The PDK used here is ASAP7 with modified .lib files: the timing, capacitance and power values were changed, while the .lef, .gds and wire RC files are unchanged. All results below are for the modified .lib, and differ from what the original PDK gives.

**config.mk**
```make
export PLATFORM = asap7
export DESIGN_NAME = oka_93bit_seq_flat
export DESIGN_NICKNAME = d
export VERILOG_FILES = /design/src/rtl/oka_93bit_seq_if.sv /design/src/rtl/oka_93bit_seq.sv /design/src/flat_wrapper.sv
export SDC_FILE = /design/constraint.sdc
export NUM_CORES = 2
export LEC_CHECK = 0
export ABC_AREA = 1
export BC_NLDM_LIB_FILES = /design/modified/asap7sc7p5t_AO_RVT_FF_nldm_211120.lib /design/modified/asap7sc7p5t_INVBUF_RVT_FF_nldm_220122.lib /design/modified/asap7sc7p5t_OA_RVT_FF_nldm_211120.lib /design/modified/asap7sc7p5t_SIMPLE_RVT_FF_nldm_211120.lib /design/modified/asap7sc7p5t_SEQ_RVT_FF_nldm_220123.lib
export BUFFER_PORTS_ARGS = -buffer_cell BUFx2_ASAP7_75t_R
export CAP_MARGIN = 20
export CORE_MARGIN = 3
export CORE_UTILIZATION = 55
export CORNER = BC
export CTS_CLUSTER_SIZE = 12
export DETAILED_ROUTE_END_ITERATION = 8
export PLACE_DENSITY = 0.74
export SYNTH_ARGS = -nofsm -noshare
export SYNTH_HDL_FRONTEND = slang
export SYNTH_SLANG_ARGS = --single-unit
export TNS_END_PERCENT = 5
```
**constraint.sdc**
```tcl
# times in ps, capacitances in fF
create_clock -name clk -period 2350 [get_ports clk]
set_input_delay 470 -clock clk [delete_from_list [all_inputs] [get_ports clk]]
set_output_delay 470 -clock clk [all_outputs]
set_load 0.5 [all_outputs]
```
**src/rtl/oka_93bit_seq_if.sv**
```systemverilog
// oka_93bit_seq_if
//   Operand/result bundle for the sequenced 93-bit GF(2) multiplier.
//   master : requester side (drives start, a, b; observes busy, done, y)
//   slave  : multiplier side (observes start, a, b; drives busy, done, y)
// Signals:
//   start  request, sampled by the multiplier only while it is not busy
//   a, b   93-bit operands, bit i = coefficient of x^i
//   busy   multiplication in progress
//   done   one-cycle pulse, y holds a fresh product
//   y      185-bit product, held until the next product or reset
interface oka_93bit_seq_if;
  logic         start;
  logic [92:0]  a;
  logic [92:0]  b;
  logic         busy;
  logic         done;
  logic [184:0] y;

  modport master (output start, output a, output b,
                  input  busy,  input  done, input y);
  modport slave  (input  start, input  a, input  b,
                  output busy,  output done, output y);
endinterface

```
**src/rtl/oka_93bit_seq.sv**
```systemverilog
// oka_93bit_seq
//   Sequenced 93-bit GF(2) polynomial multiplier. Operands are split into
//   even/odd coefficient halves (47 bits each) and a single 47x47 core is
//   reused for the three sub-products:
//     P1 = Ea*Eb, P2 = Oa*Ob, P3 = (Ea^Oa)*(Eb^Ob)
//   The product is rebuilt as
//     y[2i]   = P1[i] ^ P2[i-1]
//     y[2i+1] = P1[i] ^ P2[i] ^ P3[i]
//   and registered into y on the final pass.
// Ports:
//   clk   rising-edge clock
//   rst   asynchronous active-high reset
//   bus   oka_93bit_seq_if.slave (start, a, b in; busy, done, y out)
// Configuration macro:
//   OKA_SEQ_CORE_REG_EN  registers the core output; adds a FLUSH state so
//                        latency becomes 5 cycles instead of 4.
module oka_93bit_seq (
  input  logic              clk,
  input  logic              rst,
  oka_93bit_seq_if.slave    bus
);

  typedef enum logic [2:0] {
    ST_IDLE  = 3'd0,
    ST_M1    = 3'd1,
    ST_M2    = 3'd2,
    ST_M3    = 3'd3,
    ST_FLUSH = 3'd4,
    ST_DONE  = 3'd5
  } state_t;

  localparam logic [1:0] SEL_E = 2'd0;
  localparam logic [1:0] SEL_O = 2'd1;
  localparam logic [1:0] SEL_S = 2'd2;

  // 47x47 carry-less product; the one shared multiplier core.
  function automatic logic [92:0] oka_47bit(input logic [46:0] x, input logic [46:0] z);
    logic [92:0] acc;
    acc = 93'd0;
    for (int i = 0; i < 47; i++) begin
      acc = acc ^ (({46'd0, x} << i) & {93{z[i]}});
    end
    return acc;
  endfunction

  // Odd/even overlap recombination of the three sub-products.
  function automatic logic [184:0] recombine(input logic [92:0] p1,
                                             input logic [91:0] p2,
                                             input logic [92:0] p3);
    logic [184:0] r;
    r = 185'd0;
    r[0] = p1[0];
    for (int i = 1; i <= 92; i++) begin
      r[2*i] = p1[i] ^ p2[i-1];
    end
    for (int i = 0; i <= 91; i++) begin
      r[2*i+1] = p1[i] ^ p2[i] ^ p3[i];
    end
    return r;
  endfunction

  state_t        state_r;
  state_t        state_nxt_s;
  logic [92:0]   a_r;
  logic [92:0]   b_r;
  logic [92:0]   p1_r;
  // Oa[46] = Ob[46] = 0, so the x^92 term of P2 is always zero and not stored.
  logic [91:0]   p2_r;
  logic [184:0]  y_r;
  logic          busy_r;
  logic          done_r;

  logic          cap_en_s;
  logic [1:0]    op_sel_s;
  logic          p1_en_s;
  logic          p2_en_s;
  logic          y_en_s;
  logic          busy_nxt_s;
  logic          done_nxt_s;
  logic [46:0]   ea_s;
  logic [46:0]   oa_s;
  logic [46:0]   eb_s;
  logic [46:0]   ob_s;
  logic [46:0]   core_x_s;
  logic [46:0]   core_z_s;
  logic [92:0]   core_s;
  logic [92:0]   p3_s;
  logic [184:0]  y_nxt_s;

`ifdef OKA_SEQ_CORE_REG_EN
  logic [92:0]   core_q_r;
`endif

  // State register.
  always_ff @(posedge clk or posedge rst) begin
    if (rst) begin
      state_r <= ST_IDLE;
    end else begin
      state_r <= state_nxt_s;
    end
  end

  // Next-state logic; start is only honoured in IDLE and DONE.
  always_comb begin
    state_nxt_s = state_r;
    case (state_r)
      ST_IDLE: begin
        if (bus.start) state_nxt_s = ST_M1;
        else           state_nxt_s = ST_IDLE;
      end
      ST_M1:   state_nxt_s = ST_M2;
      ST_M2:   state_nxt_s = ST_M3;
`ifdef OKA_SEQ_CORE_REG_EN
      ST_M3:   state_nxt_s = ST_FLUSH;
      ST_FLUSH: state_nxt_s = ST_DONE;
`else
      ST_M3:   state_nxt_s = ST_DONE;
      ST_FLUSH: state_nxt_s = ST_IDLE;
`endif
      ST_DONE: begin
        if (bus.start) state_nxt_s = ST_M1;
        else           state_nxt_s = ST_IDLE;
      end
      default: state_nxt_s = ST_IDLE;
    endcase
  end

  // Output/control decode: operand select, register load enables, and the
  // next values of the registered busy/done flags.
  always_comb begin
    cap_en_s   = 1'b0;
    op_sel_s   = SEL_E;
    p1_en_s    = 1'b0;
    p2_en_s    = 1'b0;
    y_en_s     = 1'b0;
    case (state_r)
      ST_IDLE:  cap_en_s = bus.start;
      ST_DONE:  cap_en_s = bus.start;
`ifdef OKA_SEQ_CORE_REG_EN
      // Each partial product lands one cycle after its issuing state.
      ST_M1:    op_sel_s = SEL_E;
      ST_M2:    begin op_sel_s = SEL_O; p1_en_s = 1'b1; end
      ST_M3:    begin op_sel_s = SEL_S; p2_en_s = 1'b1; end
      ST_FLUSH: y_en_s   = 1'b1;
`else
      ST_M1:    begin op_sel_s = SEL_E; p1_en_s = 1'b1; end
      ST_M2:    begin op_sel_s = SEL_O; p2_en_s = 1'b1; end
      ST_M3:    begin op_sel_s = SEL_S; y_en_s  = 1'b1; end
      ST_FLUSH: cap_en_s = 1'b0;
`endif
      default:  cap_en_s = 1'b0;
    endcase

    busy_nxt_s = 1'b0;
    done_nxt_s = 1'b0;
    case (state_nxt_s)
      ST_M1, ST_M2, ST_M3, ST_FLUSH: busy_nxt_s = 1'b1;
      ST_DONE:                       done_nxt_s = 1'b1;
      default:                       busy_nxt_s = 1'b0;
    endcase
  end

  // Even/odd coefficient split of the captured operands.
  always_comb begin
    ea_s = 47'd0;
    eb_s = 47'd0;
    oa_s = 47'd0;
    ob_s = 47'd0;
    for (int i = 0; i < 47; i++) begin
      ea_s[i] = a_r[2*i];
      eb_s[i] = b_r[2*i];
    end
    for (int i = 0; i < 46; i++) begin
      oa_s[i] = a_r[2*i+1];
      ob_s[i] = b_r[2*i+1];
    end
  end

  // Core operand mux, selected by the current pass.
  always_comb begin
    core_x_s = ea_s;
    core_z_s = eb_s;
    case (op_sel_s)
      SEL_E: begin core_x_s = ea_s;        core_z_s = eb_s;        end
      SEL_O: begin core_x_s = oa_s;        core_z_s = ob_s;        end
      SEL_S: begin core_x_s = ea_s ^ oa_s; core_z_s = eb_s ^ ob_s; end
      default: begin core_x_s = ea_s;      core_z_s = eb_s;        end
    endcase
  end

  assign core_s = oka_47bit(core_x_s, core_z_s);

`ifdef OKA_SEQ_CORE_REG_EN
  assign p3_s = core_q_r;
`else
  assign p3_s = core_s;
`endif

  assign y_nxt_s = recombine(p1_r, p2_r, p3_s);

  // Operand capture, partial-product and result registers.
  always_ff @(posedge clk or posedge rst) begin
    if (rst) begin
      a_r  <= 93'd0;
      b_r  <= 93'd0;
      p1_r <= 93'd0;
      p2_r <= 92'd0;
      y_r  <= 185'd0;
    end else begin
      if (cap_en_s) begin
        a_r <= bus.a;
        b_r <= bus.b;
      end
`ifdef OKA_SEQ_CORE_REG_EN
      if (p1_en_s) p1_r <= core_q_r;
      if (p2_en_s) p2_r <= core_q_r[91:0];
`else
      if (p1_en_s) p1_r <= core_s;
      if (p2_en_s) p2_r <= core_s[91:0];
`endif
      if (y_en_s)  y_r  <= y_nxt_s;
    end
  end

`ifdef OKA_SEQ_CORE_REG_EN
  // Pipeline register on the core output.
  always_ff @(posedge clk or posedge rst) begin
    if (rst) begin
      core_q_r <= 93'd0;
    end else begin
      core_q_r <= core_s;
    end
  end
`endif

  // Registered status flags.
  always_ff @(posedge clk or posedge rst) begin
    if (rst) begin
      busy_r <= 1'b0;
      done_r <= 1'b0;
    end else begin
      busy_r <= busy_nxt_s;
      done_r <= done_nxt_s;
    end
  end

  assign bus.busy = busy_r;
  assign bus.done = done_r;
  assign bus.y    = y_r;

endmodule

```
**src/flat_wrapper.sv**
```systemverilog
// flat-port wrapper written by rule: the top's interface ports become plain ports
module oka_93bit_seq_flat 
  (clk, rst, bus_start, bus_a, bus_b, bus_busy, bus_done, bus_y);
  oka_93bit_seq_if bus_i ();
  input  logic clk;
  input  logic rst;
  input wire logic [$bits(bus_i.start)-1:0] bus_start;
  input wire logic [$bits(bus_i.a)-1:0] bus_a;
  input wire logic [$bits(bus_i.b)-1:0] bus_b;
  output wire logic [$bits(bus_i.busy)-1:0] bus_busy;
  output wire logic [$bits(bus_i.done)-1:0] bus_done;
  output wire logic [$bits(bus_i.y)-1:0] bus_y;
  assign bus_i.start = bus_start;
  assign bus_i.a = bus_a;
  assign bus_i.b = bus_b;
  assign bus_busy = bus_i.busy;
  assign bus_done = bus_i.done;
  assign bus_y = bus_i.y;
  oka_93bit_seq u_core (.clk(clk), .rst(rst), .bus(bus_i));
endmodule
```
**asap7_excerpts/config.mk**
```make
# From asap7/config.mk (excerpt)
# A value set with ?= is a default, which the design's own settings replace.
export DONT_USE_CELLS          = *x1p*_ASAP7* *xp*_ASAP7*
export DONT_USE_CELLS          += SDF* ICG*
export IO_PLACER_H             ?= M4
export IO_PLACER_V             ?= M5
export MIN_ROUTING_LAYER       ?= M2
export MIN_CLK_ROUTING_LAYER   ?= M4
export MAX_ROUTING_LAYER       ?= M7
```
**asap7_excerpts/tech.lef**
```lef
# From asap7/lef/asap7_tech_1x_201209.lef (excerpt)
LAYER M1
  TYPE ROUTING ;
  DIRECTION VERTICAL ;
  PITCH 0.036 ;
  WIDTH 0.018 ;
END M1
LAYER M2
  TYPE ROUTING ;
  DIRECTION HORIZONTAL ;
  WIDTH 0.018 ;
  PITCH 0.045 0.036 ;
END M2
LAYER M3
  TYPE ROUTING ;
  DIRECTION VERTICAL ;
  PITCH 0.036 ;
  WIDTH 0.018 ;
END M3
LAYER M4
  TYPE ROUTING ;
  DIRECTION HORIZONTAL ;
  PITCH 0.048 ;
  WIDTH 0.024 ;
END M4
LAYER M5
  TYPE ROUTING ;
  DIRECTION VERTICAL ;
  PITCH 0.048 ;
  WIDTH 0.024 ;
END M5
LAYER M6
  TYPE ROUTING ;
  DIRECTION HORIZONTAL ;
  PITCH 0.064 ;
  WIDTH 0.032 ;
END M6
LAYER M7
  TYPE ROUTING ;
  DIRECTION VERTICAL ;
  PITCH 0.064 ;
  WIDTH 0.032 ;
  TYPE ROUTING ;
  DIRECTION VERTICAL ;
END M7
# From asap7/lef/asap7sc7p5t_28_R_1x_220121a.lef (excerpt)
SITE asap7sc7p5t
  CLASS CORE ;
  SIZE 0.054 BY 0.270 ;
END asap7sc7p5t
```
**asap7_excerpts/setRC.tcl**
```tcl
# From asap7/setRC.tcl (excerpt)
# kohm/um and fF/um, for estimates until the routed wires are extracted.
set_layer_rc -layer M2 -resistance 4.62311E-02 -capacitance 1.84542E-01
set_layer_rc -layer M3 -resistance 3.63251E-02 -capacitance 1.53955E-01
set_layer_rc -layer M4 -resistance 2.03083E-02 -capacitance 1.89434E-01
set_layer_rc -layer M5 -resistance 1.93005E-02 -capacitance 1.71593E-01
set_layer_rc -layer M6 -resistance 1.18619E-02 -capacitance 1.76146E-01
set_layer_rc -layer M7 -resistance 1.25311E-02 -capacitance 1.47030E-01
set_wire_rc -signal -resistance 3.23151E-02 -capacitance 1.73323E-01
set_wire_rc -clock -resistance 5.13971E-02 -capacitance 1.44549E-01
```
**asap7_excerpts/modified/cells.lib**
```liberty
/* modified .lib (not the original values) */
/* Excerpt of the modified library that the flow read. It holds, for a selection of cell families,
   the type with the most instances after synthesis. Some cells of the worst setup path after
   synthesis are included. Delay tables are given for some arcs of that path, cut to the rows and
   columns near its slews and loads. Where several tables fit an arc's edges, the slowest sets its
   delay; tables that set no delay on this path are left out. The other tables are samples, cut to
   their first index points. All files have the units and conditions of the first. Everything else
   is left out. */
/* /design/modified/asap7sc7p5t_AO_RVT_FF_nldm_211120.lib (modified) */
library (asap7sc7p5t_AO_RVT_FF_nldm_211120) {
  delay_model : table_lookup;
  capacitive_load_unit (1,ff);
  leakage_power_unit : "1pW";
  time_unit : "1ps";
  voltage_unit : "1V";
  nom_voltage : 0.77;
  lu_table_template (delay_template_7x7_x1) {
    variable_1 : input_net_transition;
    variable_2 : total_output_net_capacitance;
  }
  cell (AO21x1_ASAP7_75t_R) {
    area : 0.08748;
    leakage_power () {
      value : 48.3889;
    }
    pin (Y) {
      direction : output;
      function : "(A1 * A2) + (B)";
      timing () {
        related_pin : "A1";
        timing_sense : positive_unate;
        timing_type : combinational;
        cell_rise (delay_template_7x7_x1) {
          index_1 ("5, 10");
          index_2 ("0.72, 1.44");
          values ( \
            "15.9972, 18.9483", \
            "17.1362, 20.0922" \
          );
        }
      }
    }
    pin (A1) {
      direction : input;
      capacitance : 0.638608;
    }
    pin (A2) {
      direction : input;
      capacitance : 0.653198;
    }
    pin (B) {
      direction : input;
      capacitance : 0.653497;
    }
  }
}
/* /design/modified/asap7sc7p5t_INVBUF_RVT_FF_nldm_220122.lib (modified) */
library (asap7sc7p5t_INVBUF_RVT_FF_nldm_211120) {
  lu_table_template (delay_template_7x7_x1) {
    variable_1 : input_net_transition;
    variable_2 : total_output_net_capacitance;
  }
  cell (BUFx2_ASAP7_75t_R) {
    area : 0.0729;
    pin (Y) {
      direction : output;
      function : "A";
      timing () {
        related_pin : "A";
        timing_sense : positive_unate;
        timing_type : combinational;
        cell_fall (delay_template_7x7_x1) {
          index_1 ("10, 20, 40, 80");
          index_2 ("5.76, 11.52, 23.04");
          values ( \
            "23.1344, 30.7683, 45.5893", \
            "26.5851, 34.1726, 48.9854", \
            "32.0995, 39.7867, 54.6184", \
            "39.7033, 47.6033, 62.3956" \
          );
        }
      }
    }
    pin (A) {
      direction : input;
      capacitance : 0.652057;
    }
  }
  cell (BUFx3_ASAP7_75t_R) {
    area : 0.08748;
    leakage_power () {
      value : 131.77;
    }
    pin (Y) {
      direction : output;
      function : "A";
    }
    pin (A) {
      direction : input;
      capacitance : 0.78367;
    }
  }
  cell (INVx1_ASAP7_75t_R) {
    area : 0.04374;
    leakage_power () {
      value : 20.222;
    }
    pin (Y) {
      direction : output;
      function : "!A";
      timing () {
        related_pin : "A";
        timing_sense : negative_unate;
        timing_type : combinational;
        cell_rise (delay_template_7x7_x1) {
          index_1 ("5, 10, 20");
          index_2 ("1.44, 2.88");
          values ( \
            "8.95298, 13.7826", \
            "11.0532, 15.8611", \
            "14.5588, 20.2536" \
          );
        }
      }
    }
    pin (A) {
      direction : input;
      capacitance : 0.676879;
    }
  }
}
/* /design/modified/asap7sc7p5t_OA_RVT_FF_nldm_211120.lib (modified) */
library (asap7sc7p5t_OA_RVT_FF_nldm_211120) {
  lu_table_template (delay_template_7x7_x1) {
    variable_1 : input_net_transition;
    variable_2 : total_output_net_capacitance;
  }
  cell (OA21x2_ASAP7_75t_R) {
    area : 0.10206;
    leakage_power () {
      value : 78.1394;
    }
    pin (Y) {
      direction : output;
      function : "(A1 * B) + (A2 * B)";
      timing () {
        related_pin : "B";
        timing_sense : positive_unate;
        timing_type : combinational;
        when : "(A1 * !A2)";
        cell_rise (delay_template_7x7_x1) {
          index_1 ("10, 20, 40");
          index_2 ("1.44, 2.88, 5.76");
          values ( \
            "31.3638, 36.029, 44.0426", \
            "34.6448, 39.3035, 47.3234", \
            "39.7348, 44.5149, 52.6544" \
          );
        }
      }
    }
    pin (A1) {
      direction : input;
      capacitance : 0.562705;
    }
    pin (A2) {
      direction : input;
      capacitance : 0.590126;
    }
    pin (B) {
      direction : input;
      capacitance : 0.579052;
    }
  }
}
/* /design/modified/asap7sc7p5t_SIMPLE_RVT_FF_nldm_211120.lib (modified) */
library (asap7sc7p5t_SIMPLE_RVT_FF_nldm_250407) {
  lu_table_template (delay_template_7x7) {
    variable_1 : input_net_transition;
    variable_2 : total_output_net_capacitance;
  }
  power_lut_template (power_template_7x7) {
    variable_1 : input_transition_time;
    variable_2 : total_output_net_capacitance;
  }
  cell (AND2x2_ASAP7_75t_R) {
    area : 0.08748;
    cell_leakage_power : 105.098;
    leakage_power () {
      value : 105.098;
    }
    pin (Y) {
      direction : output;
      function : "(A * B)";
      timing () {
        related_pin : "A";
        timing_sense : positive_unate;
        timing_type : combinational;
        cell_rise (delay_template_7x7) {
          index_1 ("5, 10");
          index_2 ("1.44, 2.88, 5.76");
          values ( \
            "22.2829, 26.0984, 32.6802", \
            "23.7702, 27.5821, 34.1552" \
          );
        }
      }
    }
    pin (A) {
      direction : input;
      capacitance : 0.718219;
    }
    pin (B) {
      direction : input;
      capacitance : 0.732804;
    }
  }
  cell (NAND2x1_ASAP7_75t_R) {
    area : 0.08748;
    cell_leakage_power : 46.0044;
    leakage_power () {
      value : 46.0044;
    }
    pin (Y) {
      direction : output;
      function : "(!A) + (!B)";
      timing () {
        related_pin : "A";
        timing_sense : negative_unate;
        timing_type : combinational;
        cell_fall (delay_template_7x7) {
          index_1 ("10, 20");
          index_2 ("1.44, 2.88");
          values ( \
            "7.94622, 10.831", \
            "9.26567, 12.5584" \
          );
        }
      }
      timing () {
        related_pin : "B";
        timing_sense : negative_unate;
        timing_type : combinational;
        cell_fall (delay_template_7x7) {
          index_1 ("5, 10");
          index_2 ("0.72, 1.44");
          values ( \
            "4.92723, 6.41135", \
            "6.02816, 7.80544" \
          );
        }
      }
      internal_power () {
        related_pin : "B";
        rise_power (power_template_7x7) {
          index_1 ("5, 10");
          index_2 ("0.72, 1.44, 2.88");
          values ( \
            "0.287481, 0.31431, 0.338857", \
            "0.2622, 0.285476, 0.31255" \
          );
        }
      }
    }
    pin (A) {
      direction : input;
      capacitance : 1.0574;
    }
    pin (B) {
      direction : input;
      capacitance : 1.05894;
    }
  }
  cell (NOR2x1_ASAP7_75t_R) {
    area : 0.08748;
    cell_leakage_power : 37.6158;
    leakage_power () {
      value : 37.6158;
    }
    pin (Y) {
      direction : output;
      function : "(!A * !B)";
      timing () {
        related_pin : "A";
        timing_sense : negative_unate;
        timing_type : combinational;
        cell_rise (delay_template_7x7) {
          index_1 ("5, 10, 20");
          index_2 ("0.72, 1.44, 2.88");
          values ( \
            "12.5619, 16.0593, 22.8999", \
            "14.8183, 18.4274, 25.3021", \
            "17.7253, 22.0283, 29.6672" \
          );
        }
      }
    }
    pin (A) {
      direction : input;
      capacitance : 1.04586;
    }
    pin (B) {
      direction : input;
      capacitance : 1.06002;
    }
  }
  cell (OR2x2_ASAP7_75t_R) {
    area : 0.08748;
    cell_leakage_power : 86.5072;
    leakage_power () {
      value : 86.5072;
    }
    pin (Y) {
      direction : output;
      function : "(A) + (B)";
      timing () {
        related_pin : "A";
        timing_sense : positive_unate;
        timing_type : combinational;
        cell_rise (delay_template_7x7) {
          index_1 ("5, 10");
          index_2 ("1.44, 2.88, 5.76");
          values ( \
            "20.14, 23.461, 29.3155", \
            "22.3406, 25.653, 31.5183" \
          );
        }
      }
    }
    pin (A) {
      direction : input;
      capacitance : 0.585601;
    }
    pin (B) {
      direction : input;
      capacitance : 0.583483;
    }
  }
  cell (TIEHIx1_ASAP7_75t_R) {
    area : 0.04374;
    cell_leakage_power : 0.475665;
    leakage_power () {
      value : 0.475665;
    }
    pin (H) {
      direction : output;
      function : "1";
    }
  }
  cell (XOR2x2_ASAP7_75t_R) {
    area : 0.16038;
    cell_leakage_power : 102.518;
    leakage_power () {
      value : 102.518;
    }
    pin (Y) {
      direction : output;
      function : "(A * !B) + (!A * B)";
      timing () {
        related_pin : "A";
        timing_sense : non_unate;
        timing_type : combinational;
        cell_rise (delay_template_7x7) {
          index_1 ("5, 10");
          index_2 ("1.44, 2.88");
          values ( \
            "43.6559, 48.5417", \
            "46.4289, 51.3226" \
          );
        }
      }
      internal_power () {
        related_pin : "B";
        rise_power (power_template_7x7) {
          index_1 ("5, 10, 20");
          index_2 ("1.44, 2.88");
          values ( \
            "1.98218, 2.00288", \
            "1.96341, 1.98829", \
            "1.95278, 1.97612" \
          );
        }
      }
    }
    pin (A) {
      direction : input;
      capacitance : 1.07549;
    }
    pin (B) {
      direction : input;
      capacitance : 1.16828;
    }
  }
}
/* /design/modified/asap7sc7p5t_SEQ_RVT_FF_nldm_220123.lib (modified) */
library (asap7sc7p5t_SEQ_RVT_FF_nldm_220123) {
  lu_table_template (delay_template_7x7) {
    variable_1 : input_net_transition;
    variable_2 : total_output_net_capacitance;
  }
  power_lut_template (passive_power_template_7x1) {
    variable_1 : input_transition_time;
  }
  cell (DFFASRHQNx1_ASAP7_75t_R) {
    area : 0.37908;
    leakage_power () {
      value : 102.962;
    }
    pin (QN) {
      direction : output;
      function : "IQN";
      timing () {
        related_pin : "CLK";
        timing_sense : non_unate;
        timing_type : rising_edge;
        cell_rise (delay_template_7x7) {
          index_1 ("5, 10");
          index_2 ("0.72, 1.44");
          values ( \
            "36.205, 39.6663", \
            "37.6898, 41.161" \
          );
        }
      }
    }
    pin (CLK) {
      direction : input;
      capacitance : 0.593719;
      internal_power () {
        when : "(!D * !RESETN * !SETN * !QN)";
        rise_power (passive_power_template_7x1) {
          index_1 ("5, 10, 20");
          values ( \
            "0.344535, 0.33955, 0.334721" \
          );
        }
      }
    }
    pin (D) {
      direction : input;
      capacitance : 0.735646;
    }
    pin (RESETN) {
      direction : input;
      capacitance : 0.947433;
    }
    pin (SETN) {
      direction : input;
      capacitance : 1.37406;
    }
    ff (IQN,IQNN) {
      clear : "!SETN";
      clocked_on : "CLK";
      next_state : "!D";
      preset : "!RESETN";
    }
  }
}
```
# results with the modified .lib
The excerpt's cells in the synthesized netlist:

Instances and area
* NAND2x1: number 5793, area 506.772 um2
* INVx1: number 1821, area 79.651 um2
* XOR2x2: number 987, area 158.295 um2
* DFFASRHQNx1: number 560, area 212.285 um2
* AO21x1: number 247, area 21.608 um2
* BUFx3: number 237, area 20.733 um2
* BUFx2: number 224, area 16.330 um2
* OA21x2: number 213, area 21.739 um2
* AND2x2: number 124, area 10.848 um2
* OR2x2: number 69, area 6.036 um2
* NOR2x1: number 52, area 4.549 um2
* TIEHIx1: number 1, area 0.044 um2
* other types (16): number 1461, area 224.692 um2
* total: number 11789, area 1283.579 um2

Worst setup path after synthesis, arc by arc:

Ideal clock, no wire load.

* path type: input to register
* arrival at the input port: 470.0 ps

Arcs
* NAND2x1: pins B -> Y, edge in and out rise -> fall, input transition 0.0 ps, fanout 1, output load 0.68 fF, cell delay 3.8 ps, arrival at the output 473.8 ps
* INVx1: pins A -> Y, edge in and out fall -> rise, input transition 9.8 ps, fanout 2, output load 1.71 fF, cell delay 11.9 ps, arrival at the output 485.6 ps
* NAND2x1: pins A -> Y, edge in and out rise -> fall, input transition 16.1 ps, fanout 4, output load 2.61 fF, cell delay 11.3 ps, arrival at the output 496.9 ps
* BUFx2: pins A -> Y, edge in and out fall -> fall, input transition 16.1 ps, fanout 10, output load 7.74 fF, cell delay 27.8 ps, arrival at the output 524.7 ps
* BUFx2: pins A -> Y, edge in and out fall -> fall, input transition 24.3 ps, fanout 10, output load 10.59 fF, cell delay 34.2 ps, arrival at the output 558.9 ps
* NAND2x1: pins B -> Y, edge in and out fall -> rise, input transition 32.0 ps, fanout 1, output load 0.58 fF, cell delay 11.0 ps, arrival at the output 569.9 ps
* OA21x2: pins B -> Y, edge in and out rise -> rise, input transition 12.1 ps, fanout 1, output load 0.74 fF, cell delay 29.8 ps, arrival at the output 599.7 ps

* arrival: 599.7 ps
* data required time: 2335.1 ps
* slack: 1735.4 ps

# results with the modified .lib
==> results.txt <==
----------------------------------------------------
[Run status]
  Result of the run ... finished with violations
  Violated checks ... max-slew violations

[Routing]
  Iteration-0 DRC Markers ... 1186
  First drt pass iteration count ... 7
  Final Routed Wirelength ... 32.3 mm
  Length of routed wiring on M2 ... between 10 and 15 mm
  Total length of routed M4 wires ... 4.76 mm
  M3 wirelength from detailed routing ... 15.6 mm
  DR vias/cell ... 7.14
  Detailed-route via count ... slightly above 90000
  Antenna Nets Post-Route ... 0
  Average wire length per cell after detail routing ... 2.54 µm
  Remaining routing DRC violations ... 0

[Synthesis]
  Top area cells in the synthesized netlist ... NAND2x1, DFFASRHQNx1, XOR2x2
  Adder and majority gate portion of the synthesized area ... 0
  Cell count after synthesis ... ~12000
  Top cell types by occurrence after synthesis ... NAND2x1, INVx1, XOR2x2
  Largest area contributor in the netlist ... NAND2x1
  Post-Syn Area ... 1280 µm²
  Simple-gate area share of the yosys netlist ... 0.489
  Parity-gate share of the synthesized area counting xor and xnor cells ... 0.189
  Number of distinct library cell variants in the gate-level netlist after synthesis ... 28
  Area fraction of the dominant cell type after synthesis ... 0.395
  Async set-reset flop share out of synthesis ... 1.00
  Sequential element share of the synthesized area ... 0.165
  Warnings from Yosys ... 1
  Average instance area after synthesis ... approximately 0.11 µm²
  Compound-Gate Fraction of Synth Area ... 0.0469
  Dominant combinational cell family by area after synthesis ... simple AND/OR/NAND/NOR gates
  Most used standard cell by instance count after synthesis ... NAND2x1
  Top_reg_cell synth ... DFFASRHQNx1
  Flops & latches, synth ... between 500 and 600

[Job]
  Max-cap violations ... 0

[Timing]
  Total count of hold-check failures in the final report ... 0
  Fin Clk Skew ... 18.8 ps
  RSZ-0062 raised after global routing ... false
  Final worst slack ... roughly 1400 ps
  Tightest hold margin ... between 40 and 50 ps
  Period utilization ... 0.408
  Total of endpoints with negative setup slack in the final report ... 0
  Sum of negative setup slack ... 0 ps
  Max Transition Viols Final ... 63
  Least-Margin Pin Slew ... 363 ps
  Maximum clock rate ... roughly 1000 MHz
  Minimum clock period after layout ... 959 ps
  Headroom to the max-slew limit ... -0.136

[Floorplanning]
  Number of standard-cell rows in the floorplan ... 178
  Effective utilization at floorplan ... 0.553
  IO Pins ... 376
  Die Width ... 54.3 µm
  Core area ... between 2000 and 2500 µm²
  Die height ... 54.3 µm
  Overall die area ... ~3000 µm²

[Clocking]
  Clock buffer count from CTS ... 53
  Clk buf depth ... 3
  Sink count of the clock tree ... 560
  H-tree lvl count ... 2
  TritonCTS clock tree ... built
  Post CTS Setup Buffer Count ... 0
  Clk Latency, worst-skew pair ... 101 ps
  PostCTS Resize Cnt ... 0
  Clock transition time at the flip-flop clock pins of the worst setup and hold paths ... approximately 12 ps
  Clock tree root buffer cell ... BUFx16f
  # hold bufs at CTS ... 0

[Setup path]
  Kind of end point of the critical path ... flip-flop
  CP Launch Type ... flip-flop
  Most common cell on crit path ... NAND2x1
  Crit path kind ... reg2reg
  Critical path buffer and inverter count ... 7
  CP Max Fanout ... 95
  Critical Path RT ... 2424 ps
  Max incr delay on CP ... 99 ps
  Data arrival time of the critical path ... a little over 1000 ps
  Top cell family by delay on the critical path ... simple AND/OR/NAND/NOR gates
  Slowest cell on crit path ... NAND3x2

[Hold path]
  Class of the tightest hold or removal check ... reg2reg

[Global routing]
  First-pass GRT wire length ... 46.8 mm
  Global-route congestion overflow total ... 0
  Number of global-route vias before repair ... just over 80000
  Global-route usage over all layers ... 0.127
  Pin count of the biggest net entering global routing ... 96

[Placement]
  Pre-CTS WS ... 1464 ps
  Total of buffers placed on input and output ports ... 375
  Global placer's final weighted congestion ... 0.583
  Placed Cells incl. Taps ... ~13000
  Post-DP HPWL ... 22.0 mm

[Final layout]
  Number of nets in the final layout ... 12500
  Fraction of final layout cells sized beyond drive strength 1 ... 0.199
  Area overhead of the layout relative to synthesis ... 3.59%
  Final instance count without filler cells ... roughly 13000
  Antenna Diode Count ... 0

----------------------------------------------------
[routing by layer]
metal | global-route usage | share of wire | vias to the layer above
M1 | - | - | 34300
M2 | 0.291 | 0.34 | 49800
M3 | 0.262 | 0.48 | 6080
M4 | 0.0441 | 0.15 | 664
M5 | 0.0195 | 0.024 | 31
M6 | 0 | 0.0013 | 4
M7 | 0.000167 | 0.00022 | -
[placed cells by master (no fill, tap or decap), types with 69 or more instances in the layout]
master / n
XOR2x1: 104
AO21x1: 247
OA21x2: 213
XOR2x2: 987
AND2x2: 124
XNOR2x2: 354
BUFx3: 117
OR2x2: 69
BUFx2: 377
DFFASRHQNx1: 560
NAND3x1: 590
TIEHIx1: 560
NAND2x1: 5715
NAND2x2: 106
INVx1: 1816
OAI21x1: 105
[state kept, by name, indices dropped and copies added (netlist names)]
signal / count
u_core.p2_r: 92
u_core.a_r: 93
u_core.p1_r: 93
u_core.bus.y: 185
u_core.state_r: 2
u_core.b_r: 93
u_core.bus.busy: 1
u_core.bus.done: 1
[area by class of cell]
type                            instances  area [µm²]
Timing Repair Buffer                  502        39.4
Fill cell                           12600         991
Tap cell                              446        13.0
Clock buffer                           57        23.0
Multi-Input combinational cell       8760         935
Tie cell                              560        24.5
Clock inverter                          4        1.75
Inverter                             1844        81.2
Sequential cell                       560         212
[stage by stage]
step                       util  area (µm²)
after floorplan               -        1310
after global placement    0.562        1300
after detailed placement  0.562        1300
after CTS                 0.573        1330
after global routing      0.573        1330
final                     0.573        1330
[logic make-up after synthesis]
| family | after synthesis |
|---|---|
| DFF | 560 |
| AOI/OAI and AO/OA | 604 |
| buffers and inverters | 2468 |
| xor gates and xnor gates | 1498 |
| and+or+nand+nor | 6658 |
| other | 1 |
[final timing paths]
check / from / endpoint / slack, ps / cells past startpoint
worst max-delay path: u_core.state_r[1] / u_core.bus.y[91] / 1391 / 29
worst min-delay path: u_core.bus.y[156] / u_core.bus.y[156] / 44 / 1
worst max register to register: u_core.state_r[1] / u_core.bus.y[91] / 1391 / 29
worst min register to register: u_core.bus.y[156] / u_core.bus.y[156] / 44 / 1
max in group asynchronous: rst / u_core.bus.y[125] / 1621 / 5
min in group asynchronous: rst / u_core.p2_r[12] / 402 / 2
Power is not shown: default switching activity piles up to over one toggle a cycle in this logic, so the estimate is an artifact.
